<file path="src/rtl/uart_pkg.sv">
// uart_pkg: shared UART constants, arbiter state type and timeout sizing helper
package uart_pkg;
  localparam int UART_DATA_W = 8;
  localparam int UART_FRAME_BITS = 10;
  typedef enum logic [1:0] {IDLE, LAUNCH, WAIT} uart_arb_state_t;
  function automatic int frame_timeout(input int clks_per_bit);
    return 2 * clks_per_bit * UART_FRAME_BITS;
  endfunction
endpackage

</file>
<file path="src/rtl/uart_tx_arbiter_if.sv">
// uart_tx_arbiter_if: requester handshake, transmitter control and arbiter status bundle
// slave = arbiter side, master = requesters/transmitter side
interface uart_tx_arbiter_if import uart_pkg::*; #(
  parameter int NUM_REQ = 4,
  parameter int DATA_W = UART_DATA_W
);
  localparam int IW = NUM_REQ > 1 ? $clog2(NUM_REQ) : 1;
  logic [NUM_REQ-1:0] req_valid;
  logic [NUM_REQ*DATA_W-1:0] req_data;
  logic [NUM_REQ-1:0] req_ready;
  logic [NUM_REQ-1:0] req_done;
  logic uart_start_tx;
  logic [DATA_W-1:0] uart_tx_data;
  logic uart_tx_busy;
  logic uart_tx_done;
  logic [IW-1:0] grant_id;
  logic active;
  logic timeout_err;
  modport slave (
    input req_valid, req_data, uart_tx_busy, uart_tx_done,
    output req_ready, req_done, uart_start_tx, uart_tx_data, grant_id, active, timeout_err
  );
  modport master (
    output req_valid, req_data, uart_tx_busy, uart_tx_done,
    input req_ready, req_done, uart_start_tx, uart_tx_data, grant_id, active, timeout_err
  );
endinterface

</file>
<file path="src/rtl/rr_arbiter.sv">
// rr_arbiter: combinational round-robin pick starting at ptr
// req/ptr in; one-hot gnt, its index gnt_id, any = some request present
module rr_arbiter #(
  parameter int NUM_REQ = 4,
  localparam int IW = NUM_REQ > 1 ? $clog2(NUM_REQ) : 1
) (
  input  logic [NUM_REQ-1:0] req,
  input  logic [IW-1:0]      ptr,
  output logic [NUM_REQ-1:0] gnt,
  output logic [IW-1:0]      gnt_id,
  output logic               any
);
  int best, sel;
  always_comb begin
    best = NUM_REQ;
    sel = 0;
    gnt = '0;
    for (int k = 0; k < NUM_REQ; k++)
      if (req[k] && (k + NUM_REQ - int'(ptr)) % NUM_REQ < best) begin
        best = (k + NUM_REQ - int'(ptr)) % NUM_REQ;
        sel = k;
      end
    any = best < NUM_REQ;
    gnt_id = IW'(sel);
    for (int k = 0; k < NUM_REQ; k++) gnt[k] = any && sel == k;
  end
endmodule

</file>
<file path="src/rtl/uart_tx_arbiter.sv">
// uart_tx_arbiter: round-robin sharing of one uart_transmitter among NUM_REQ byte requesters
// clk/rst plain; bus (slave) carries requester handshake, transmitter control and status
module uart_tx_arbiter import uart_pkg::*; #(
  parameter int NUM_REQ = 4,
  parameter int DATA_W = UART_DATA_W,
  parameter int TIMEOUT_CYCLES = 200000
) (
  input logic clk,
  input logic rst,
  uart_tx_arbiter_if.slave bus
);
  localparam int IW = NUM_REQ > 1 ? $clog2(NUM_REQ) : 1;
  localparam int CW = $clog2(TIMEOUT_CYCLES + 1);
  uart_arb_state_t state, state_d;
  logic [IW-1:0] ptr, ptr_nx, gnt_id;
  logic [NUM_REQ-1:0] gnt, done_d;
  logic [DATA_W-1:0] sel_data;
  logic [CW-1:0] cnt;
  logic any, tx_ok, expired, fin, unused_busy;
  rr_arbiter #(.NUM_REQ(NUM_REQ)) u_rr (.req(bus.req_valid), .ptr(ptr), .gnt(gnt), .gnt_id(gnt_id), .any(any));
  always_comb begin
    tx_ok = state == WAIT && bus.uart_tx_done;
    // a done arriving on the limit cycle wins over the timeout
    expired = state == WAIT && !bus.uart_tx_done && cnt == CW'(TIMEOUT_CYCLES);
    fin = tx_ok || expired;
    state_d = state == IDLE ? (any ? LAUNCH : IDLE) : state == LAUNCH ? WAIT : fin ? IDLE : WAIT;
    ptr_nx = bus.grant_id == IW'(NUM_REQ - 1) ? '0 : bus.grant_id + 1'b1;
    sel_data = '0;
    done_d = '0;
    for (int k = 0; k < NUM_REQ; k++) begin
      sel_data = sel_data | (gnt[k] ? bus.req_data[k*DATA_W +: DATA_W] : '0);
      done_d[k] = tx_ok && bus.grant_id == IW'(k);
    end
  end
  assign bus.req_ready = state == IDLE ? gnt : '0;
  assign bus.uart_start_tx = state == LAUNCH;
  assign bus.active = state != IDLE;
  assign unused_busy = bus.uart_tx_busy;
  always_ff @(posedge clk or posedge rst)
    if (rst) state <= IDLE;
    else state <= state_d;
  always_ff @(posedge clk or posedge rst)
    if (rst) begin
      ptr <= '0;
      cnt <= '0;
      bus.uart_tx_data <= '0;
      bus.grant_id <= '0;
      bus.req_done <= '0;
      bus.timeout_err <= '0;
    end else begin
      bus.req_done <= done_d;
      bus.timeout_err <= expired;
      if (state == IDLE && any) begin
        bus.uart_tx_data <= sel_data;
        bus.grant_id <= gnt_id;
        cnt <= '0;
      end else if (state != IDLE) cnt <= cnt + 1'b1;
      if (fin) ptr <= ptr_nx;
    end
endmodule

</file>
<file path="src/flat_wrapper.sv">
// flat-port wrapper written by rule: the top's interface ports become plain ports
module uart_tx_arbiter_flat import uart_pkg::*;
#(
  parameter int NUM_REQ = 4,
  parameter int DATA_W = UART_DATA_W,
  parameter int TIMEOUT_CYCLES = 200000
)
  (clk, rst, bus_req_valid, bus_req_data, bus_uart_tx_busy, bus_uart_tx_done, bus_req_ready, bus_req_done, bus_uart_start_tx, bus_uart_tx_data, bus_grant_id, bus_active, bus_timeout_err);
  uart_tx_arbiter_if #(.NUM_REQ(NUM_REQ), .DATA_W(DATA_W)) bus_i ();
  input logic clk;
  input logic rst;
  input wire logic [$bits(bus_i.req_valid)-1:0] bus_req_valid;
  input wire logic [$bits(bus_i.req_data)-1:0] bus_req_data;
  input wire logic [$bits(bus_i.uart_tx_busy)-1:0] bus_uart_tx_busy;
  input wire logic [$bits(bus_i.uart_tx_done)-1:0] bus_uart_tx_done;
  output wire logic [$bits(bus_i.req_ready)-1:0] bus_req_ready;
  output wire logic [$bits(bus_i.req_done)-1:0] bus_req_done;
  output wire logic [$bits(bus_i.uart_start_tx)-1:0] bus_uart_start_tx;
  output wire logic [$bits(bus_i.uart_tx_data)-1:0] bus_uart_tx_data;
  output wire logic [$bits(bus_i.grant_id)-1:0] bus_grant_id;
  output wire logic [$bits(bus_i.active)-1:0] bus_active;
  output wire logic [$bits(bus_i.timeout_err)-1:0] bus_timeout_err;
  assign bus_i.req_valid = bus_req_valid;
  assign bus_i.req_data = bus_req_data;
  assign bus_i.uart_tx_busy = bus_uart_tx_busy;
  assign bus_i.uart_tx_done = bus_uart_tx_done;
  assign bus_req_ready = bus_i.req_ready;
  assign bus_req_done = bus_i.req_done;
  assign bus_uart_start_tx = bus_i.uart_start_tx;
  assign bus_uart_tx_data = bus_i.uart_tx_data;
  assign bus_grant_id = bus_i.grant_id;
  assign bus_active = bus_i.active;
  assign bus_timeout_err = bus_i.timeout_err;
  uart_tx_arbiter #(.NUM_REQ(NUM_REQ), .DATA_W(DATA_W), .TIMEOUT_CYCLES(TIMEOUT_CYCLES)) u_core (.clk(clk), .rst(rst), .bus(bus_i));
endmodule
</file>
<file path="config.mk">
export PLATFORM = asap7
export DESIGN_NAME = uart_tx_arbiter_flat
export DESIGN_NICKNAME = d
export VERILOG_FILES = /design/src/rtl/uart_pkg.sv /design/src/rtl/uart_tx_arbiter_if.sv /design/src/rtl/rr_arbiter.sv /design/src/rtl/uart_tx_arbiter.sv /design/src/flat_wrapper.sv
export SDC_FILE = /design/constraint.sdc
export NUM_CORES = 1
export LEC_CHECK = 0
export BUFFER_PORTS_ARGS = -buffer_cell BUFx2_ASAP7_75t_R
export CAP_MARGIN = 20
export CORE_UTILIZATION = 50
export CORNER = TC
export CTS_CLUSTER_SIZE = 28
export DETAILED_ROUTE_END_ITERATION = 16
export PLACE_DENSITY = 0.79
export SKIP_CTS_REPAIR_TIMING = 1
export SYNTH_ARGS = -nofsm -noshare
export SYNTH_HDL_FRONTEND = slang
export SYNTH_SLANG_ARGS = --single-unit
</file>
<file path="constraint.sdc">
# times in ps, capacitances in fF
create_clock -name clk -period 400 [get_ports clk]
set_input_delay 20 -clock clk [delete_from_list [all_inputs] [get_ports clk]]
set_output_delay 20 -clock clk [all_outputs]
set_load 1 [all_outputs]
</file>
<file path="asap7_excerpts/config.mk">
# Some lines of asap7/config.mk
# The design's config.mk overrides what is set with ?=.
export DONT_USE_CELLS          = *x1p*_ASAP7* *xp*_ASAP7*
export DONT_USE_CELLS          += SDF* ICG*
export IO_PLACER_H             ?= M4
export IO_PLACER_V             ?= M5
export MIN_ROUTING_LAYER       ?= M2
export MIN_CLK_ROUTING_LAYER   ?= M4
export MAX_ROUTING_LAYER       ?= M7
</file>
<file path="asap7_excerpts/tech.lef">
# Some lines of asap7/lef/asap7_tech_1x_201209.lef
LAYER M1
  TYPE ROUTING ;
  DIRECTION VERTICAL ;
  PITCH 0.036 ;
  WIDTH 0.018 ;
END M1
LAYER M2
  TYPE ROUTING ;
  DIRECTION HORIZONTAL ;
  WIDTH 0.018 ;
  PITCH 0.045 0.036 ;
END M2
LAYER M3
  TYPE ROUTING ;
  DIRECTION VERTICAL ;
  PITCH 0.036 ;
  WIDTH 0.018 ;
END M3
LAYER M4
  TYPE ROUTING ;
  DIRECTION HORIZONTAL ;
  PITCH 0.048 ;
  WIDTH 0.024 ;
END M4
LAYER M5
  TYPE ROUTING ;
  DIRECTION VERTICAL ;
  PITCH 0.048 ;
  WIDTH 0.024 ;
END M5
LAYER M6
  TYPE ROUTING ;
  DIRECTION HORIZONTAL ;
  PITCH 0.064 ;
  WIDTH 0.032 ;
END M6
LAYER M7
  TYPE ROUTING ;
  DIRECTION VERTICAL ;
  PITCH 0.064 ;
  WIDTH 0.032 ;
  TYPE ROUTING ;
  DIRECTION VERTICAL ;
END M7
# Some lines of asap7/lef/asap7sc7p5t_28_R_1x_220121a.lef
SITE asap7sc7p5t
  CLASS CORE ;
  SIZE 0.054 BY 0.270 ;
END asap7sc7p5t
</file>
<file path="asap7_excerpts/setRC.tcl">
# Some lines of asap7/setRC.tcl
# Resistance in kohm and capacitance in fF, per um of wire. Final timing uses extracted values instead.
set_layer_rc -layer M2 -resistance 4.62311E-02 -capacitance 1.84542E-01
set_layer_rc -layer M3 -resistance 3.63251E-02 -capacitance 1.53955E-01
set_layer_rc -layer M4 -resistance 2.03083E-02 -capacitance 1.89434E-01
set_layer_rc -layer M5 -resistance 1.93005E-02 -capacitance 1.71593E-01
set_layer_rc -layer M6 -resistance 1.18619E-02 -capacitance 1.76146E-01
set_layer_rc -layer M7 -resistance 1.25311E-02 -capacitance 1.47030E-01
set_wire_rc -signal -resistance 3.23151E-02 -capacitance 1.73323E-01
set_wire_rc -clock -resistance 5.13971E-02 -capacitance 1.44549E-01
</file>
<file path="asap7_excerpts/cells.lib">
/* Excerpt of the cell library that the flow read, with its values unchanged. Cells: for some kinds
   of gate, the type with the most instances after synthesis of the first run. It also covers part
   of the worst setup path after synthesis of the first run. Delay tables are given for some arcs of
   that path, cut to the rows and columns near its slews and loads. Where several tables fit an
   arc's edges, the slowest sets its delay; tables that set no delay on this path are left out.
   Further tables are examples, with their first few index points only. Units and nominal
   conditions, the same in each file, are given once. Other cells, attributes and tables are
   omitted. */
/* asap7/lib/NLDM/asap7sc7p5t_AO_RVT_TT_nldm_211120.lib.gz */
library (asap7sc7p5t_AO_RVT_TT_nldm_211120) {
  delay_model : table_lookup;
  capacitive_load_unit (1,ff);
  leakage_power_unit : "1pW";
  time_unit : "1ps";
  voltage_unit : "1V";
  nom_temperature : 25;
  nom_voltage : 0.7;
  operating_conditions (PVT_0P7V_25C) {
    process : 1;
    temperature : 25;
    voltage : 0.7;
  }
  lu_table_template (delay_template_7x7_x1) {
    variable_1 : input_net_transition;
    variable_2 : total_output_net_capacitance;
  }
  cell (AO21x1_ASAP7_75t_R) {
    area : 0.08748;
    leakage_power () {
      value : 121.333;
    }
    pin (Y) {
      direction : output;
      function : "(A1 * A2) + (B)";
      timing () {
        related_pin : "B";
        timing_sense : positive_unate;
        timing_type : combinational;
        when : "(!A1 * A2)";
        cell_fall (delay_template_7x7_x1) {
          index_1 ("10, 20, 40");
          index_2 ("0.72, 1.44");
          values ( \
            "22.0584, 25.1099", \
            "24.6174, 27.6486", \
            "28.9417, 32.0751" \
          );
        }
      }
    }
    pin (A1) {
      direction : input;
      capacitance : 0.556025;
    }
    pin (A2) {
      direction : input;
      capacitance : 0.57002;
    }
    pin (B) {
      direction : input;
      capacitance : 0.570737;
    }
  }
}
/* asap7/lib/NLDM/asap7sc7p5t_INVBUF_RVT_TT_nldm_220122.lib.gz */
library (asap7sc7p5t_INVBUF_RVT_TT_nldm_211120) {
  cell (BUFx2_ASAP7_75t_R) {
    area : 0.0729;
    leakage_power () {
      value : 136.426;
    }
    pin (Y) {
      direction : output;
      function : "A";
    }
    pin (A) {
      direction : input;
      capacitance : 0.534279;
    }
  }
  cell (INVx1_ASAP7_75t_R) {
    area : 0.04374;
    leakage_power () {
      value : 51.1588;
    }
    pin (Y) {
      direction : output;
      function : "!A";
    }
    pin (A) {
      direction : input;
      capacitance : 0.619928;
    }
  }
}
/* asap7/lib/NLDM/asap7sc7p5t_OA_RVT_TT_nldm_211120.lib.gz */
library (asap7sc7p5t_OA_RVT_TT_nldm_211120) {
  lu_table_template (delay_template_7x7_x1) {
    variable_1 : input_net_transition;
    variable_2 : total_output_net_capacitance;
  }
  cell (OA211x2_ASAP7_75t_R) {
    area : 0.11664;
    pin (Y) {
      direction : output;
      function : "(A1 * B * C) + (A2 * B * C)";
      timing () {
        related_pin : "A1";
        timing_sense : positive_unate;
        timing_type : combinational;
        cell_fall (delay_template_7x7_x1) {
          index_1 ("5, 10, 20");
          index_2 ("1.44, 2.88, 5.76");
          values ( \
            "31.6938, 35.6554, 42.0302", \
            "32.9037, 36.8356, 43.1907", \
            "35.2463, 39.199, 45.577" \
          );
        }
      }
    }
    pin (A1) {
      direction : input;
      capacitance : 0.488092;
    }
    pin (A2) {
      direction : input;
      capacitance : 0.516908;
    }
    pin (B) {
      direction : input;
      capacitance : 0.393812;
    }
    pin (C) {
      direction : input;
      capacitance : 0.404454;
    }
  }
}
/* asap7/lib/NLDM/asap7sc7p5t_SEQ_RVT_TT_nldm_220123.lib */
library (asap7sc7p5t_SEQ_RVT_TT_nldm_220123) {
  lu_table_template (delay_template_7x7) {
    variable_1 : input_net_transition;
    variable_2 : total_output_net_capacitance;
  }
  power_lut_template (passive_power_template_7x1) {
    variable_1 : input_transition_time;
  }
  cell (DFFASRHQNx1_ASAP7_75t_R) {
    area : 0.37908;
    leakage_power () {
      value : 288.555;
    }
    pin (QN) {
      direction : output;
      function : "IQN";
      timing () {
        related_pin : "CLK";
        timing_sense : non_unate;
        timing_type : rising_edge;
        cell_fall (delay_template_7x7) {
          index_1 ("5, 10");
          index_2 ("0.72, 1.44, 2.88");
          values ( \
            "52.3163, 58.133, 67.2161", \
            "54.0278, 59.8579, 68.9454" \
          );
        }
      }
    }
    pin (CLK) {
      direction : input;
      capacitance : 0.462899;
      internal_power () {
        when : "(!D * !RESETN * !SETN * !QN)";
        rise_power (passive_power_template_7x1) {
          index_1 ("5, 10, 20");
          values ( \
            "0.267014, 0.264108, 0.259228" \
          );
        }
      }
    }
    pin (D) {
      direction : input;
      capacitance : 0.561679;
    }
    pin (RESETN) {
      direction : input;
      capacitance : 0.73979;
    }
    pin (SETN) {
      direction : input;
      capacitance : 1.07945;
    }
    ff (IQN,IQNN) {
      clear : "!SETN";
      clocked_on : "CLK";
      next_state : "!D";
      preset : "!RESETN";
    }
  }
}
/* asap7/lib/NLDM/asap7sc7p5t_SIMPLE_RVT_TT_nldm_211120.lib.gz */
library (asap7sc7p5t_SIMPLE_RVT_TT_nldm_211120) {
  lu_table_template (delay_template_7x7_x1) {
    variable_1 : input_net_transition;
    variable_2 : total_output_net_capacitance;
  }
  cell (AND3x1_ASAP7_75t_R) {
    area : 0.08748;
    leakage_power () {
      value : 100.76;
    }
    pin (Y) {
      direction : output;
      function : "(A * B * C)";
    }
    pin (A) {
      direction : input;
      capacitance : 0.589755;
    }
    pin (B) {
      direction : input;
      capacitance : 0.553015;
    }
    pin (C) {
      direction : input;
      capacitance : 0.55229;
    }
  }
  cell (OR5x1_ASAP7_75t_R) {
    area : 0.11664;
    pin (Y) {
      direction : output;
      function : "(A) + (B) + (C) + (D) + (E)";
      timing () {
        related_pin : "D";
        timing_sense : positive_unate;
        timing_type : combinational;
        cell_fall (delay_template_7x7_x1) {
          index_1 ("20, 40, 80");
          index_2 ("0.72, 1.44, 2.88");
          values ( \
            "47.8468, 52.3726, 59.6515", \
            "51.3961, 55.9351, 63.1926", \
            "56.8545, 61.5112, 68.937" \
          );
        }
      }
    }
    pin (A) {
      direction : input;
      capacitance : 0.516661;
    }
    pin (B) {
      direction : input;
      capacitance : 0.469667;
    }
    pin (C) {
      direction : input;
      capacitance : 0.468006;
    }
    pin (D) {
      direction : input;
      capacitance : 0.468636;
    }
    pin (E) {
      direction : input;
      capacitance : 0.505944;
    }
  }
}
</file>
Word-level counts from Yosys, hierarchy flattened
Index checks and enable logic that the tools add are counted.
{"block": "word_totals", "ff_bits": 37, "out_inout_bits": 21, "word_cells": 80}
{"block": "classes", "addsub": 6, "magnitude_cmp": 5, "n_eq_ne": 9, "mux": 19, "bitwise": 7, "reduce_logical": 27}
{"operator": "$mux 32", "n": 6}
{"operator": "$lt 3x32->1", "n": 3}
{"operator": "$eq 32x3->1 const B", "n": 2}
{"operator": "$mux 18", "n": 2}
{"operator": "$eq 32x2->1 const B", "n": 1}
{"operator": "$logic_not 32->1", "n": 1}
{"operator": "$lt 32x4->1 const B", "n": 1}
{"operator": "$mux 8", "n": 4}
{"operator": "$or 8x8->8", "n": 3}
{"operator": "$add 18x1->18 const B", "n": 1}
{"operator": "$eq 18x18->1 const B", "n": 1}
{"operator": "$logic_and 1x1->1", "n": 16}
{"operator": "$sub 3x2->4 const A", "n": 4}
{"operator": "$mux 2", "n": 4}
{"operator": "$reduce_or 2->1", "n": 4}
{"operator": "$eq 2x2->1 const B", "n": 3}
{"operator": "$and 1x1->1", "n": 4}
{"operator": "$eq 2x1->1 const B", "n": 2}
{"operator": "$logic_not 2->1", "n": 2}
{"operator": "$lt 3x4->1 const B", "n": 1}
{"operator": "$mux 4", "n": 1}
{"operator": "$reduce_bool 2->1", "n": 2}
{"operator": "$add 2x1->2 const B", "n": 1}
{"operator": "$mux 1", "n": 2}
{"operator": "2 further kinds", "n": 2}

Longest topological paths before layout
Gate-level depths: netlist of the first run.
{"block": "logic_depth", "depth_word": 21, "mapped_depth": 7}

Modules after synthesis
Synthesis of the first run repeated with hierarchy kept, for this count alone.
{"block": "hier_totals", "hier_cells": 247, "area_unflattened_um2": 32.922}
{"mod": "uart_tx_arbiter", "n_inst": 1, "cells_per_inst": 218, "area_each_um2": 29.685, "seq_area_each_um2": 14.026}
{"mod": "rr_arbiter", "n_inst": 1, "cells_per_inst": 29, "area_each_um2": 3.237, "seq_area_each_um2": 0.000}

Least setup slack after synthesis of the first run
OpenSTA, ideal clock, no wires.
{"block": "synth_path", "path_kind": "register -> register", "startpoint": "reg u_core.cnt[0]", "endpoint": "reg u_core.cnt[15]", "t_arrival_ps": 311.4, "required_time_ps": 391.3, "setup_slack_ps": 79.9, "path_stages_with_launch": 8, "n_path_buf": 2, "synth_period_minus_slack_ps": 320.1, "path_cell_list": "DFFASRHQNx1 -> BUFx4f -> OR3x1 -> OR5x1 -> OR5x1 -> BUFx6f -> OA211x2 -> AO21x1"}
{"block": "synth_via", "elab_chain_len": 3}
{"element": "start: declaration", "line": "uart_tx_arbiter.sv:18", "rtl": "logic [CW-1:0] cnt;"}
{"element": "start signal: assignment", "line": "uart_tx_arbiter.sv:57", "rtl": "end else if (state != IDLE) cnt <= cnt + 1'b1;"}
{"element": "$add 18x1->18", "line": "uart_tx_arbiter.sv:57"}
{"element": "$mux 18", "line": "uart_tx_arbiter.sv:57"}
{"element": "$mux 18", "line": "uart_tx_arbiter.sv:53", "rtl": "if (state == IDLE && any) begin"}
No other way between the ends. The select of a mux whose other input is x is not followed.
A chain may end at the register's enable or synchronous reset.

Final worst setup path of the first run
{"block": "layout_path", "startpoint": "reg u_core.ptr[1]", "endpoint": "out bus_req_ready[2]"}
{"block": "layout_via", "elab_chain_len": 18}
{"element": "start: declaration", "line": "uart_tx_arbiter.sv:15", "rtl": "logic [IW-1:0] ptr, ptr_nx, gnt_id;"}
{"element": "start signal: assignment", "line": "uart_tx_arbiter.sv:58", "rtl": "if (fin) ptr <= ptr_nx;"}
{"element": "$sub 3x2->4", "line": "rr_arbiter.sv:19, rr_arbiter.sv:20"}
{"element": "$reduce_or 2->1 (no line)"}
{"element": "$and 1x1->1 (no line)"}
{"element": "$lt 3x4->1", "line": "rr_arbiter.sv:19", "rtl": "if (req[k] && (k + NUM_REQ - int'(ptr)) % NUM_REQ < best) begin"}
{"element": "$logic_and 1x1->1", "line": "rr_arbiter.sv:19"}
{"element": "$mux 32", "line": "rr_arbiter.sv:19"}
{"element": "$lt 3x32->1", "line": "rr_arbiter.sv:19"}
{"element": "$logic_and 1x1->1", "line": "rr_arbiter.sv:19"}
{"element": "[... 2 more ...]"}
{"element": "$logic_and 1x1->1", "line": "rr_arbiter.sv:19"}
{"element": "$mux 32", "line": "rr_arbiter.sv:19"}
{"element": "$lt 3x32->1", "line": "rr_arbiter.sv:19"}
{"element": "$logic_and 1x1->1", "line": "rr_arbiter.sv:19"}
{"element": "$mux 32", "line": "rr_arbiter.sv:19"}
{"element": "$lt 32x4->1 or $eq 32x3->1 (tied branches)", "line": "rr_arbiter.sv:23, rr_arbiter.sv:25"}
{"element": "$logic_and 1x1->1 *", "line": "rr_arbiter.sv:25", "rtl": "for (int k = 0; k < NUM_REQ; k++) gnt[k] = any && sel == k;"}
{"element": "$mux 4 *", "line": "uart_tx_arbiter.sv:35", "rtl": "assign bus.req_ready = state == IDLE ? gnt : '0;"}
{"element": "end: declaration", "line": "flat_wrapper.sv:16", "rtl": "output wire logic [$bits(bus_i.req_ready)-1:0] bus_req_ready;"}
Mark *: on every way between the ends. The rest lies on a longest branch, timed or not.

Use of the excerpt's cells after synthesis of the first run
{"lib_cell": "INVx1", "n": 46, "area_um2": 2.012}
{"lib_cell": "DFFASRHQNx1", "n": 37, "area_um2": 14.026}
{"lib_cell": "AO21x1", "n": 28, "area_um2": 2.449}
{"lib_cell": "AND3x1", "n": 14, "area_um2": 1.225}
{"lib_cell": "BUFx2", "n": 13, "area_um2": 0.948}
{"lib_cell": "OA211x2", "n": 8, "area_um2": 0.933}
{"lib_cell": "OR5x1", "n": 2, "area_um2": 0.233}
{"lib_cell": "other types (25)", "n": 97, "area_um2": 11.329}
{"lib_cell": "all cells", "n": 245, "area_um2": 33.155}

Cell delays on the worst setup path before layout of the first run
OpenSTA, ideal clock, no wires.
{"block": "synth_path_start", "path_kind": "register -> register", "launch_clock_arrival_ps": 0.0}
{"lib_cell": "DFFASRHQNx1", "pins": "CLK->QN", "edges": "rise->fall", "input_slew_ps": 0.0, "fanout": 1, "output_load_fF": 1.00, "cell_delay_ps": 52.9}
{"lib_cell": "BUFx4f", "pins": "A->Y", "edges": "fall->fall", "input_slew_ps": 23.8, "fanout": 6, "output_load_fF": 5.08, "cell_delay_ps": 26.4}
{"lib_cell": "OR3x1", "pins": "C->Y", "edges": "fall->fall", "input_slew_ps": 13.4, "fanout": 4, "output_load_fF": 2.42, "cell_delay_ps": 37.5}
{"lib_cell": "OR5x1", "pins": "D->Y", "edges": "fall->fall", "input_slew_ps": 23.8, "fanout": 5, "output_load_fF": 2.75, "cell_delay_ps": 59.7}
{"lib_cell": "OR5x1", "pins": "E->Y", "edges": "fall->fall", "input_slew_ps": 30.9, "fanout": 2, "output_load_fF": 1.72, "cell_delay_ps": 56.1}
{"lib_cell": "BUFx6f", "pins": "A->Y", "edges": "fall->fall", "input_slew_ps": 23.9, "fanout": 10, "output_load_fF": 7.13, "cell_delay_ps": 25.6}
{"lib_cell": "OA211x2", "pins": "A1->Y", "edges": "fall->fall", "input_slew_ps": 13.1, "fanout": 1, "output_load_fF": 0.57, "cell_delay_ps": 31.2}
{"lib_cell": "AO21x1", "pins": "B->Y", "edges": "fall->fall", "input_slew_ps": 12.6, "fanout": 1, "output_load_fF": 0.56, "cell_delay_ps": 22.0}
{"block": "synth_path_end", "t_arrival_ps": 311.4, "required_time_ps": 391.3, "setup_slack_ps": 79.9}

==> results by stage, run 1 <==
Run status:
- The run finished with clean final reports.

Place:
- The final estimated routing congestion in global placement is roughly 0.56.
- The total half-perimeter wirelength after legalization and detailed placement is ~500 um.
- The number of port buffers is between 50 and 60.

Die:
- The horizontal extent of the die is just over 10 um.
- Pin placement for this block handled 61 I/O pins.
- The die area is around 100 um2.
- From bottom edge to top edge, the die measures a little over 10 um.
- The number of placement rows is 29.
- For this configuration, the core starts out at a cell density of a little over half.
- The placeable core area is between 60 and 70 um2.

Detailed routing:
- The routed via count divided by cell count is approximately 6.3.
- After detailed routing, the total wire length is ~640 um.
- The M2 routed wirelength after detailed routing is between 200 and 250 um.
- The overall via count from detail_route is between 2000 and 3000.
- The number of iterations in the first detailed-routing pass is 4.
- The M4 layer wire length in the routed design is ~76 um.
- The detail route stage leaves a number of antenna-violating nets equal to 0.
- After detailed routing, the average wire length per cell comes to 1.62 um.
- The first routing iteration left 37 violations.
- In the routed design, unresolved DRC markers number 0.
- After detailed routing, the M3 layer carries between 300 and 400 um of wire.

Synth:
- The commonest register cell after synthesis is DFFASRHQNx1_ASAP7_75t_R.
- The synthesized design contains 37 register bits.
- The post-synthesis instance area is between 30 and 40 um2.
- DFFASRHQNx1_ASAP7_75t_R takes more of the synthesized area than any other cell.
- The most instantiated library cell after synthesis is INVx1_ASAP7_75t_R.
- By area the synthesized netlist is led by DFFASRHQNx1_ASAP7_75t_R 42%, AO21x1_ASAP7_75t_R 7.4%, INVx1_ASAP7_75t_R 6.1%.
- In the synthesized netlist the async set-or-reset flop fraction comes to 100%.
- For this run, the number of Yosys warnings is 1.
- The number of unique standard cell types used by synthesis is 32.
- After synthesis, the largest area contributor takes up 42.3% of total cell area.
- The share of the yosys chip area belonging to registers is a little over two fifths.
- The gate count of the mapped netlist is roughly 250.
- The mean area per synthesized cell is roughly 0.14 um2.
- Ranked by instance count, the synthesized netlist is headed by 46 x INVx1_ASAP7_75t_R, 37 x DFFASRHQNx1_ASAP7_75t_R, 28 x AO21x1_ASAP7_75t_R.

GRT:
- For this run, the total global-route usage over all layers was measured as approximately 8%.
- The first global-routing pass estimated 1060 um of wire.
- Entering global routing, the biggest net connects 38 pins.
- The total congestion overflow is 0.
- The number of global-route vias before repair was roughly 2400.

Timing:
- The max-slew violation count is 0.
- Setup repair after global routing left no endpoint under its margin.
- The smallest clock period supported by the final layout is computed as 364 ps.
- Setup violations remaining at the end of the flow were counted as 0.
- The ratio of final minimum period to clock period is 90.9%.
- The total count of hold-check failures in the final report is 0.
- The final setup TNS is 0 ps.
- The pin slew with the least headroom to its limit is ~110 ps.
- Static timing analysis puts the maximum clock frequency at 2750 MHz.
- For the final database, setup skew stands at approximately 5.0 ps.
- The worst slew margin relative to its limit is between 60% and 70%.

Power and ir drop:
- The leakage power is 27.3 nW.
- Across the VDD grid, the largest voltage drop is about 2.5 mV.
- For this design the ratio of total power to cell area is roughly 11000 mW/mm2.

Setup path:
- The maximum net fanout on the critical path is 9.
- The critical path startpoint category is a register.
- The kind of capture point of the worst setup path is a primary output.
- The required arrival time at the worst endpoint is ~380 ps.
- The arrival time at the worst endpoint is ~340 ps.
- The category of the critical setup timing path is reg2out.

Clocking:
- The CTS tree is built.
- The number of clock sinks is 37.
- The clock tree synthesis step divided the H-tree into 2 levels.
- The root buffer cell is BUFx2_ASAP7_75t_R.
- The clock slew seen by the registers of the worst setup and hold paths is between 30 and 40 ps.
- The insertion delay to the later sink of the worst-skew pair is 54 ps.
- The maximum root-to-sink buffer count is 2.
- The number of buffers inserted during clock tree synthesis is 5.

Finish:
- The share of final-layout standard cells stronger than drive strength 1 is 32.0%.
- The net count of the finished layout is between 300 and 400.
- The number of antenna diodes in the final layout is 0.
- The area growth from synthesis to layout is 23.2%.
- The utilization after layout is 64.4%.

Job:
- The count of maximum capacitance violations is 0.

Worst hold path:
- The worst hold path belongs to the class in2reg.
-- cells by family after synthesis --
family / Yosys count / share of synthesized area [%]
AO/OA/AOI/OAI: 77 / 28.2
XOR/XNOR: 2 / 0.967
buffers and inverters: 61 / 9.72
flip-flops: 37 / 42.3
other: 1 / 0.132
AND/OR/NAND/NOR: 67 / 18.7
-- per-layer routing --
metal	GRT usage [%]	vias to the layer above	part of all wire, %
M2	17.2	1314	35
M1	-	990	-
M3	15.9	162	48
M7	0	-	0
M4	4.42	34	12
M6	0	0	0
M5	2.28	0	4.8
-- registers in the layout, summed over array words and instances, names as in the netlist --
| signal | cells |
|---|---|
| u_core.bus.req_done | 4 |
| u_core.bus.timeout_err | 1 |
| u_core.ptr | 2 |
| u_core.bus.uart_tx_data | 8 |
| u_core.cnt | 18 |
| u_core.bus.grant_id | 2 |
| u_core.state | 2 |
-- per-stage QoR --
| step | hold slack (ps) | power (W) | instances | setup WS [ps] | area, um2 |
|---|---|---|---|---|---|
| 3_5_place_dp | 63.9 | 0.000374 | 387 | 52.8 | 39.9 |
| 4_1_cts | 0.315 | 0.000448 | 395 | 38.6 | 40.8 |
| 2_1_floorplan | 51.1 | 0.000329 | 281 | 79.9 | 34.7 |
| 5_1_grt | 0.505 | 0.000465 | 396 | 20.7 | 40.9 |
| 6_report | 3.32 | 0.000447 | 396 | 36.4 | 40.9 |
| 3_3_place_gp | 63.7 | 0.000371 | 387 | 56.5 | 39.9 |
-- final timing paths --
path / cells past startpoint / from / slack (ps) / endpoint
hold reg to reg: 1 / u_core.cnt[2] / 67 / u_core.cnt[2]
min in group asynchronous: 4 / rst / 15 / u_core.cnt[14]
setup reg to reg: 5 / u_core.cnt[2] / 52 / u_core.cnt[13]
hold / removal: 3 / bus_req_data[26] / 3 / u_core.bus.uart_tx_data[2]
setup / recovery: 6 / u_core.ptr[1] / 36 / bus_req_ready[2]
max in group asynchronous: 4 / rst / 352 / u_core.bus.uart_tx_data[5]
-- worst max-delay path: stages (launching register included) --
cell                     delay, ps
DFFASRHQNx1_ASAP7_75t_R         85
INVx1_ASAP7_75t_R               37
OR3x1_ASAP7_75t_R               66
AO21x1_ASAP7_75t_R              40
OR3x1_ASAP7_75t_R               32
INVx1_ASAP7_75t_R                9
BUFx2_ASAP7_75t_R               18
-- cell usage in the layout, fill, tap and decap left out, types with 3 or more instances in the layout --
| cell type | n |
|---|---|
| OA21x2_ASAP7_75t_R | 3 |
| OR4x1_ASAP7_75t_R | 3 |
| AO221x1_ASAP7_75t_R | 8 |
| AOI211x1_ASAP7_75t_R | 8 |
| BUFx2_ASAP7_75t_R | 65 |
| BUFx3_ASAP7_75t_R | 4 |
| INVx1_ASAP7_75t_R | 46 |
| OR2x2_ASAP7_75t_R | 5 |
| AND3x1_ASAP7_75t_R | 14 |
| TIEHIx1_ASAP7_75t_R | 37 |
| OAI21x1_ASAP7_75t_R | 5 |
| NAND2x1_ASAP7_75t_R | 11 |
| OR3x1_ASAP7_75t_R | 8 |
| AO21x1_ASAP7_75t_R | 28 |
| AND2x2_ASAP7_75t_R | 8 |
| OA211x2_ASAP7_75t_R | 8 |
| OA22x2_ASAP7_75t_R | 9 |
| AOI21x1_ASAP7_75t_R | 3 |
| NOR2x1_ASAP7_75t_R | 10 |
| DFFASRHQNx1_ASAP7_75t_R | 37 |
-- layout make-up --
class                   instances  area [um2]
flip-flops and latches         37        14.0
repair buffers                 64        4.72
clock buffers                   8       0.919
well taps                      58        1.69
tie cells                      37        1.62
multi-input cells             146        15.9
inverters                      46        2.01
fillers                       350        22.6
-- where the power goes --
part	internal, W	switching [W]	total (W)
registers	0.000127	0.0000246	0.000151
logic	0.000104	0.000115	0.000219
clock network	0.0000398	0.0000360	0.0000758
total	0.000271	0.000176	0.000447
No activity file was read; power rests on OpenSTA's default activity.
==> run 2, diff against run 1 <==
--- a/config.mk
+++ b/config.mk
@@ -11,6 +11,7 @@
 export CORNER = TC
 export CTS_CLUSTER_SIZE = 28
 export DETAILED_ROUTE_END_ITERATION = 16
+export MAX_ROUTING_LAYER = M5
 export PLACE_DENSITY = 0.79
 export SKIP_CTS_REPAIR_TIMING = 1
 export SYNTH_ARGS = -nofsm -noshare
==> run 2 against run 1 <==
Core utilization rose by 0.37 points. Fmax rose by 0.20%. Worst hold slack improved by 0.87 ps. Highest routed layer unchanged. Worst setup slack improved by 0.74 ps. Global-route usage rose by 2.6 points. Via count rose by 3.8%.
==> results by stage, run 2 (same netlist as run 1, synthesis figures left out) <==
Run status:
- The flow ran to the end, and the final reports show no timing, DRC or antenna violations.

Finish:
- Fill cells in the final layout number 339.
- The top register by number of flip-flops is u_core.cnt.
- The utilization after layout is around 65%.
- The top cell types in the final layout, fill and taps aside, are 71 x BUFx2_ASAP7_75t_R, 46 x INVx1_ASAP7_75t_R, 37 x DFFASRHQNx1_ASAP7_75t_R, 37 x TIEHIx1_ASAP7_75t_R, 28 x AO21x1_ASAP7_75t_R.
- The repair_antennas step left the layout with diodes totalling 0.
- The largest registers in the layout are u_core.cnt (18), u_core.bus.uart_tx_data (8), u_core.bus.req_done (4).
- The multi-input gate area in the final layout is 15.9 um2.
- The share of final-layout standard cells stronger than drive strength 1 is 33.1%.
- Leaving out fill and tap cells, the most frequent cell in the layout is BUFx2_ASAP7_75t_R.
- Across the whole layout, storage elements account for 14.0 um2.
- The number of nets in the final layout is between 300 and 400.
- The final instance area is approximately 41 um2.
- The register with the most flip-flops in the layout has 18 of them.
- Compared with the post-synthesis result, the final layout area differs by 23.9%.

Detailed routing:
- In the routed design, unresolved DRC markers number 0.
- The number of iterations in the first detailed-routing pass is 2.
- The overall via count from detail_route is between 2000 and 3000.
- Detailed routing placed a total of around 330 um of wire on M3.
- The M4 layer wire length in the routed design is ~57 um.
- The detailed router used layers up to and including M5.
- The post-detailed-routing wire length is 667 um.
- After the first detailed-routing iteration, the DRC count stood at 81.
- The detail route stage leaves a number of antenna-violating nets equal to 0.
- The M2 routed wirelength after detailed routing is ~240 um.
- After detailed routing, the number of vias per cell comes to 6.46.
- The average detailed-routed wire length per instance is around 1.7 um.

Clocking:
- Counting along the longest clock path gives a buffer depth of 2.
- The number of clock sinks is 37.
- The root buffer cell is BUFx2_ASAP7_75t_R.
- The clock reaches the later pin of the worst-skew pair after 54 ps.
- The H-tree was split into 2 levels.
- Counting the buffers created by CTS gives 5.
- The clock slew seen by the registers of the worst setup and hold paths is between 30 and 40 ps.
- TritonCTS built the clock tree.

Setup path:
- The slowest stage of the critical path is the DFFASRHQNx1_ASAP7_75t_R cell.
- The category of the critical setup timing path is reg2out.
- The kind of capture point of the worst setup path is a primary output.
- The maximum net fanout on the critical path is 9.
- Data arrives at the worst endpoint at 343 ps.
- The signal on the critical path passes through INVx1, OR3x1, AO21x1, OR3x1, INVx1, BUFx2.
- The largest single stage delay on the critical path is between 80 and 90 ps.
- The critical path startpoint category is a register.
- STA puts the critical path data required time at approximately 380 ps.

GRT:
- The number of global-route vias before repair is approximately 2500.
- Entering global routing, the biggest net connects 38 pins.
- The global-route wire length before repair is between 1000 and 1500 um.
- The global router's overall resource usage is between 10% and 20%.
- The total congestion overflow is 0.

Die:
- The core region is between 60 and 70 um2.
- The die covers between 100 and 150 um2.
- From bottom edge to top edge, the die measures 10.1 um.
- Once the floorplan was initialized, standard cells occupied 52.3% of the core.
- For this design the top-level I/O count stands at between 60 and 70.
- The horizontal extent of the die is approximately 10 um.
- Row generation in the floorplan step produced 29 rows.

Power and ir drop:
- Of the total power, the clock network draws 14.7%.
- The share of total power dissipated in combinational logic is between 50 and 60%.
- The fraction of power spent switching nets is between 40 and 50%.
- Per report_power, the sequential group accounts for about a third of the total.
- The power density over the cells is 10600 mW/mm2.
- The leakage power is between 20 and 30 nW.
- VDD sags by at most approximately 2.3 mV.
- In this run the power spent charging and discharging nets is about 0.00018 W.
- The internal power of the cells totals between 0.0002 and 0.0003 W.

Timing:
- In the final timing run, aggregate negative setup slack is 0 ps.
- At the pin with the least slew margin, the transition time is about 110 ps.
- The worst path needs 363 ps of the cycle, external delays included.
- Derived from the worst setup path, the maximum achievable clock frequency is between 2000 and 3000 MHz.
- The max-slew violation count is 0.
- The ratio of final minimum period to clock period is about nine tenths.
- Setup repair after global routing left no endpoint under its margin.
- Setup violations remaining at the end of the flow were counted as 0.
- The worst slew margin relative to its limit is 64.7%.
- The total count of hold-check failures in the final report is 0.
- Across the routed clock network, the largest skew measured is around 4.4 ps.

Place:
- The number of port buffers is 59.
- The total cell area at the placement stage is 39.9 um2.
- Once detailed placement completed, the half-perimeter wirelength came to roughly 500 um.
- At the end of routability-driven placement, the weighted congestion stood at ~0.58.

Worst hold path:
- The type of the worst min-delay path is in2reg.

Job:
- The count of maximum capacitance violations is 0.
[run 2: cell types whose count changed in the layout (fill, tap and decap cells not counted), sizes merged]
| cell | before | now |
|---|---|---|
| BUF | 72 | 76 |
| INV | 46 | 48 |
[run 2: critical path: cells and delay by family, from the launching register on]
family | cells | cell delay, ps
AND/OR/NAND/NOR | 2 | 98
AO/OA/AOI/OAI | 1 | 40
buffers and inverters | 3 | 64
flip-flops | 1 | 84
[run 2: final cells by class]
class,count,area share (%)
sequential,37,34.1
tap,58,4.12
clock buffer,6,1.38
inverter,46,4.90
multi-input combinational,146,38.6
timing repair buffer,70,12.6
tie,37,3.94
clock inverter,2,0.355
[run 2: metrics by stage]
step	total power [W]	cells	setup slack (ps)	hold WS, ps
after floorplan	0.000329	281	79.9	51.1
after global placement	0.000371	387	56.4	63.7
after detailed placement	0.000374	387	53.6	63.6
after CTS	0.000436	395	35.0	-1.43
after global routing	0.000454	402	18.5	0.948
final	0.000436	402	37.1	4.19
[run 2: path summary, 6_finish.rpt]
kind                                  start                    endpoint  slack, ps  depth (start not counted)
hold / removal             bus_req_data[28]  u_core.bus.uart_tx_data[4]          4                          3
setup reg to reg              u_core.cnt[1]              u_core.cnt[13]         49                          5
min in group asynchronous               rst              u_core.cnt[15]         15                          4
setup / recovery              u_core.ptr[1]            bus_req_ready[2]         37                          6
max in group asynchronous               rst  u_core.bus.uart_tx_data[6]        352                          4
hold reg to reg               u_core.cnt[2]               u_core.cnt[2]         67                          1
[run 2: layer usage]
metal,up-vias,track usage (%)
M1,1002,-
M2,1429,18.0
M3,129,16.7
M4,36,2.84
M5,0,2.58
M6,0,-
M7,-,-
[run 2: power groups by stage]
stage	sequential, W	clock (W)	combinational [W]
floorplan	0.000151	0	0.000178
global placement	0.000154	0	0.000218
detailed placement	0.000154	0	0.000220
CTS	0.000151	0.0000645	0.000221
global route	0.000153	0.0000683	0.000232
finish	0.000151	0.0000639	0.000221
==> run 3, diff against run 2 <==
--- a/config.mk
+++ b/config.mk
@@ -7,6 +7,7 @@
 export LEC_CHECK = 0
 export BUFFER_PORTS_ARGS = -buffer_cell BUFx2_ASAP7_75t_R
 export CAP_MARGIN = 20
+export CORE_MARGIN = 2
 export CORE_UTILIZATION = 50
 export CORNER = TC
 export CTS_CLUSTER_SIZE = 28
@@ -16,4 +17,6 @@
 export SKIP_CTS_REPAIR_TIMING = 1
 export SYNTH_ARGS = -nofsm -noshare
 export SYNTH_HDL_FRONTEND = slang
+export SYNTH_HIERARCHICAL = 1
+export SYNTH_MINIMUM_KEEP_SIZE = 0
 export SYNTH_SLANG_ARGS = --single-unit
==> run 3 against run 2 <==
Non-clock buffer count decreased by 8. Sequential share of layout area increased by 0.60 points. Combinational power increased by 10%. Via count increased by 3.9%. Cell count decreased by 0.50%. First-iteration DRC count increased by 19%. Sequential cell count unchanged. Worst setup slack improved by 34 ps. Synthesized cell count increased by 0.82%. Critical path type unchanged.
==> results by stage, run 3 <==
GRT:
- The first global-routing pass estimated approximately 1200 um of wire.
- The M4 capacity usage during global routing is 1.72%.
- In the global route stage, M2 resource usage came out at between 10 and 15%.
- For this run, the total global-route usage over all layers was measured as under 10%.
- In this run the most used layer during global routing was M2.
- Global routing consumed, on the M3 layer, about 11% of the routing resources.
- Entering global routing, the biggest net connects 38 pins.
- The total overflow left after global routing is 0.
- The number of global-route vias before repair is approximately 2400.

Finish:
- In the final layout, the registers with the most flip-flops are u_core/cnt (18), u_core/bus.uart_tx_data (8), u_core/bus.req_done (4).
- The number of antenna diodes in the final layout is 0.
- In the layout the commonest cells are 65 x BUFx2_ASAP7_75t_R, 47 x INVx1_ASAP7_75t_R, 37 x DFFASRHQNx1_ASAP7_75t_R, 37 x TIEHIx1_ASAP7_75t_R, 17 x AO21x1_ASAP7_75t_R.
- The utilization after layout is 64.1%.
- The area growth from synthesis to layout is 22.6%.
- The post-route netlist has 34.5% of its cells at a drive strength greater than 1.
- Leaving out fill and tap cells, the most frequent cell in the layout is BUFx2_ASAP7_75t_R.
- At the end of the flow, the number of nets in the layout was 383.
- The register with the most flip-flops in the final layout is u_core/cnt.
- The flip-flop count of the largest register after layout is 18.

Clocking:
- The depth of the CTS H-tree is 2.
- The number of clock sinks is 37.
- For the worst-skew pair, the clock arrives at the later sink with an insertion delay of ~52 ps.
- The maximum root-to-sink buffer count is 2.
- The number of buffers inserted during clock tree synthesis is 5.
- After clock tree synthesis, the clock-pin slew on the worst setup and hold paths is approximately 30 ps.
- The CTS tree is built.
- The root buffer cell is BUFx2_ASAP7_75t_R.

Timing:
- In this run the tightest slew margin relative to its limit is between 60% and 70%.
- Setup repair after global routing left no endpoint under its margin.
- The final setup violation count is 0.
- The post-layout minimum cycle time is roughly 330 ps.
- The max-slew violation count is 0.
- The total count of hold-check failures in the final report came to 0.
- For the pin with the worst max-slew slack, the measured transition is 118 ps.
- Static timing analysis puts the maximum clock frequency at just over 3000 MHz.
- Across the routed clock network, the largest skew measured is ~5.2 ps.
- The final setup TNS is 0 ps.
- In the finished design, the share of the clock period the worst path needs comes to roughly 80%.

Setup path:
- STA puts the critical path data required time at 380 ps.
- The family with the most delay on the worst path is buffers and inverters.
- The depth of the worst register-to-register path is 5.
- The source of the worst register-to-register timing path is u_core/cnt[0].
- At the worst endpoint, the arrival time is between 300 and 400 ps.
- STA classifies the critical path startpoint as a register.
- The critical path's slowest cell is DFFASRHQNx1_ASAP7_75t_R.
- Together, buffers and inverters on the worst path number 3.
- The largest single stage delay on the critical path is about 60 ps.
- The critical path goes through INVx1, INVx8, AO22x2, OA211x2, AND3x1, BUFx2.
- The setup path with the least slack is of type reg2out.
- STA classifies the critical path endpoint as a primary output.
- In this run the critical register-to-register path is captured at u_core/cnt[16].
- The setup slack of the worst register-to-register path is between 80 and 90 ps.
- The maximum net fanout on the critical path is 10.

Die:
- The floorplan step defined a core boundary enclosing 63.0 um2.
- The number of top-level pins is slightly above 60.
- The die covers roughly 150 um2.
- The effective utilization at floorplan is 52.3%.
- The horizontal extent of the die is 12.1 um.
- From bottom edge to top edge, the die measures roughly 12 um.
- Row generation in the floorplan step produced 29 rows.

Synth:
- The count of warnings emitted by yosys is 34.
- The share of the yosys chip area belonging to registers is between 40% and 50%.
- The number of unique standard cell types used by synthesis is 37.
- The gate count of the mapped netlist is between 200 and 250.
- Among all flip-flop cells after synthesis, the most frequent one is DFFASRHQNx1_ASAP7_75t_R.
- Ranked by instance count, the synthesized netlist is headed by 47 x INVx1_ASAP7_75t_R, 37 x DFFASRHQNx1_ASAP7_75t_R, 17 x AO21x1_ASAP7_75t_R.
- The share of synthesized registers carrying an async set or reset is 100%.
- The post-synthesis instance area is around 33 um2.
- Synthesis inferred 37 register bits.
- The area share of the leading cell type in the synthesized netlist is between 40% and 50%.
- The most instantiated library cell after synthesis is INVx1_ASAP7_75t_R.
- After synthesis, the cell types taking the most area are DFFASRHQNx1_ASAP7_75t_R 43%, AO22x1_ASAP7_75t_R 6.4%, INVx1_ASAP7_75t_R 6.2%.
- Each instance of the synthesized netlist takes up on average around 0.13 um2.
- Summed over all instances, the cell type with the most area after synthesis is DFFASRHQNx1_ASAP7_75t_R.

Detailed routing:
- After detailed routing, the average wire length per cell comes to ~1.9 um.
- The routed via count divided by cell count is 6.75.
- Once detail routing completed, the nets flagged for antenna violations numbered 0.
- The post-detailed-routing wire length is around 770 um.
- The number of DRC violations after detailed routing is 0.
- The number of iterations in the first detailed-routing pass is 5.
- In this run, the number of DRC markers left after iteration 0 of detailed routing was 96.
- The overall via count from detail_route is around 2700.

Power and ir drop:
- The power density over the cells is approximately 11000 mW/mm2.
- Combinational logic burns a little over half of the power.
- The net switching component of the power is roughly 0.00018 W.
- Per report_power, the sequential group accounts for between 30% and 40% of the total.
- The peak supply drop is a little over 3 mV.
- The fraction of power spent switching nets is slightly below 40%.
- Internal power comes to about 0.00028 W.
- Summed over all cells, the static leakage comes to about 27 nW.
- The clock power share is between 10% and 20%.

Worst hold path:
- The cell count of the worst hold path is 4.
- The start point of the worst min-delay path is bus_uart_tx_done.
- The tightest min-delay check is of the in2reg type.
- The endpoint of the worst hold-timing path is u_core/bus.req_done[3].

Place:
- The final estimated routing congestion in global placement is 0.592.
- Port buffering added 59 buffers.
- The total half-perimeter wirelength after legalization and detailed placement is 599 um.

Job:
- Max-cap violations in this run came to 0.

Run status:
- The run finished with clean final reports.
-- run 3: power by group through the flow --
stage | combinational (W) | clock, W | sequential (W)
after floorplan | 0.000211 | 0 | 0.000150
after global placement | 0.000239 | 0 | 0.000160
after detailed placement | 0.000242 | 0 | 0.000161
after CTS | 0.000243 | 0.0000568 | 0.000158
after global routing | 0.000256 | 0.0000605 | 0.000161
final | 0.000243 | 0.0000568 | 0.000158
-- run 3: worst max path at each step --
stage / start / to / slack, ps / cells past startpoint
6_report: u_core/ptr[1] / bus_req_ready[0] / 71 / 6
5_1_grt: u_core/ptr[1] / bus_req_ready[0] / 57 / 6
4_1_cts: u_core/ptr[1] / bus_req_ready[0] / 73 / 6
3_5_place_dp: u_core/cnt[0] / u_core/cnt[17] / 85 / 5
3_3_place_gp: u_core/cnt[0] / u_core/cnt[16] / 89 / 5
2_1_floorplan: u_core/cnt[1] / u_core/cnt[16] / 103 / 5
-- run 3: cells by family (layout without fill, tap and decap cells) --
logic type / Yosys count / in the layout / share of synthesized area (%)
and+or+nand+nor: 75 / 75 / 21.2
xor gates and xnor gates: 1 / 1 / 0.487
DFF: 37 / 37 / 42.6
other: 1 / 37 / 0.133
buffers and inverters: 58 / 117 / 9.70
AOI/OAI and AO/OA: 75 / 75 / 25.9
-- run 3: area by class of cell --
class                   instances  area (um2)
repair buffers                 62        4.55
tie cells                      37        1.62
well taps                      58        1.69
inverters                      49        2.26
clock buffers                   6       0.569
multi-input cells             151        15.7
flip-flops and latches         37        14.0
fillers                       354        22.6
-- run 3: worst min-delay path, stage by stage --
cell               delay, ps
BUFx2_ASAP7_75t_R         17
INVx1_ASAP7_75t_R         12
OR5x1_ASAP7_75t_R         22
INVx1_ASAP7_75t_R          7
-- run 3: per-layer routing --
metal  part of all wire (%)  wire length (um)
M5                      6.8                52
M7                        0                 0
M2                       37               287
M3                       45               347
M4                       10                79
M6                        0                 0
-- run 3: metrics by stage --
step	total power, W	hold WS [ps]	setup slack (ps)	instances	area (um2)
after global routing	0.000477	5.53	57.2	400	40.4
after detailed placement	0.000403	64.2	85.2	393	39.7
after global placement	0.000399	63.8	88.8	393	39.7
final	0.000458	8.72	71.2	400	40.4
after floorplan	0.000361	43.3	103	283	34.5
after CTS	0.000458	1.55	73.1	399	40.3
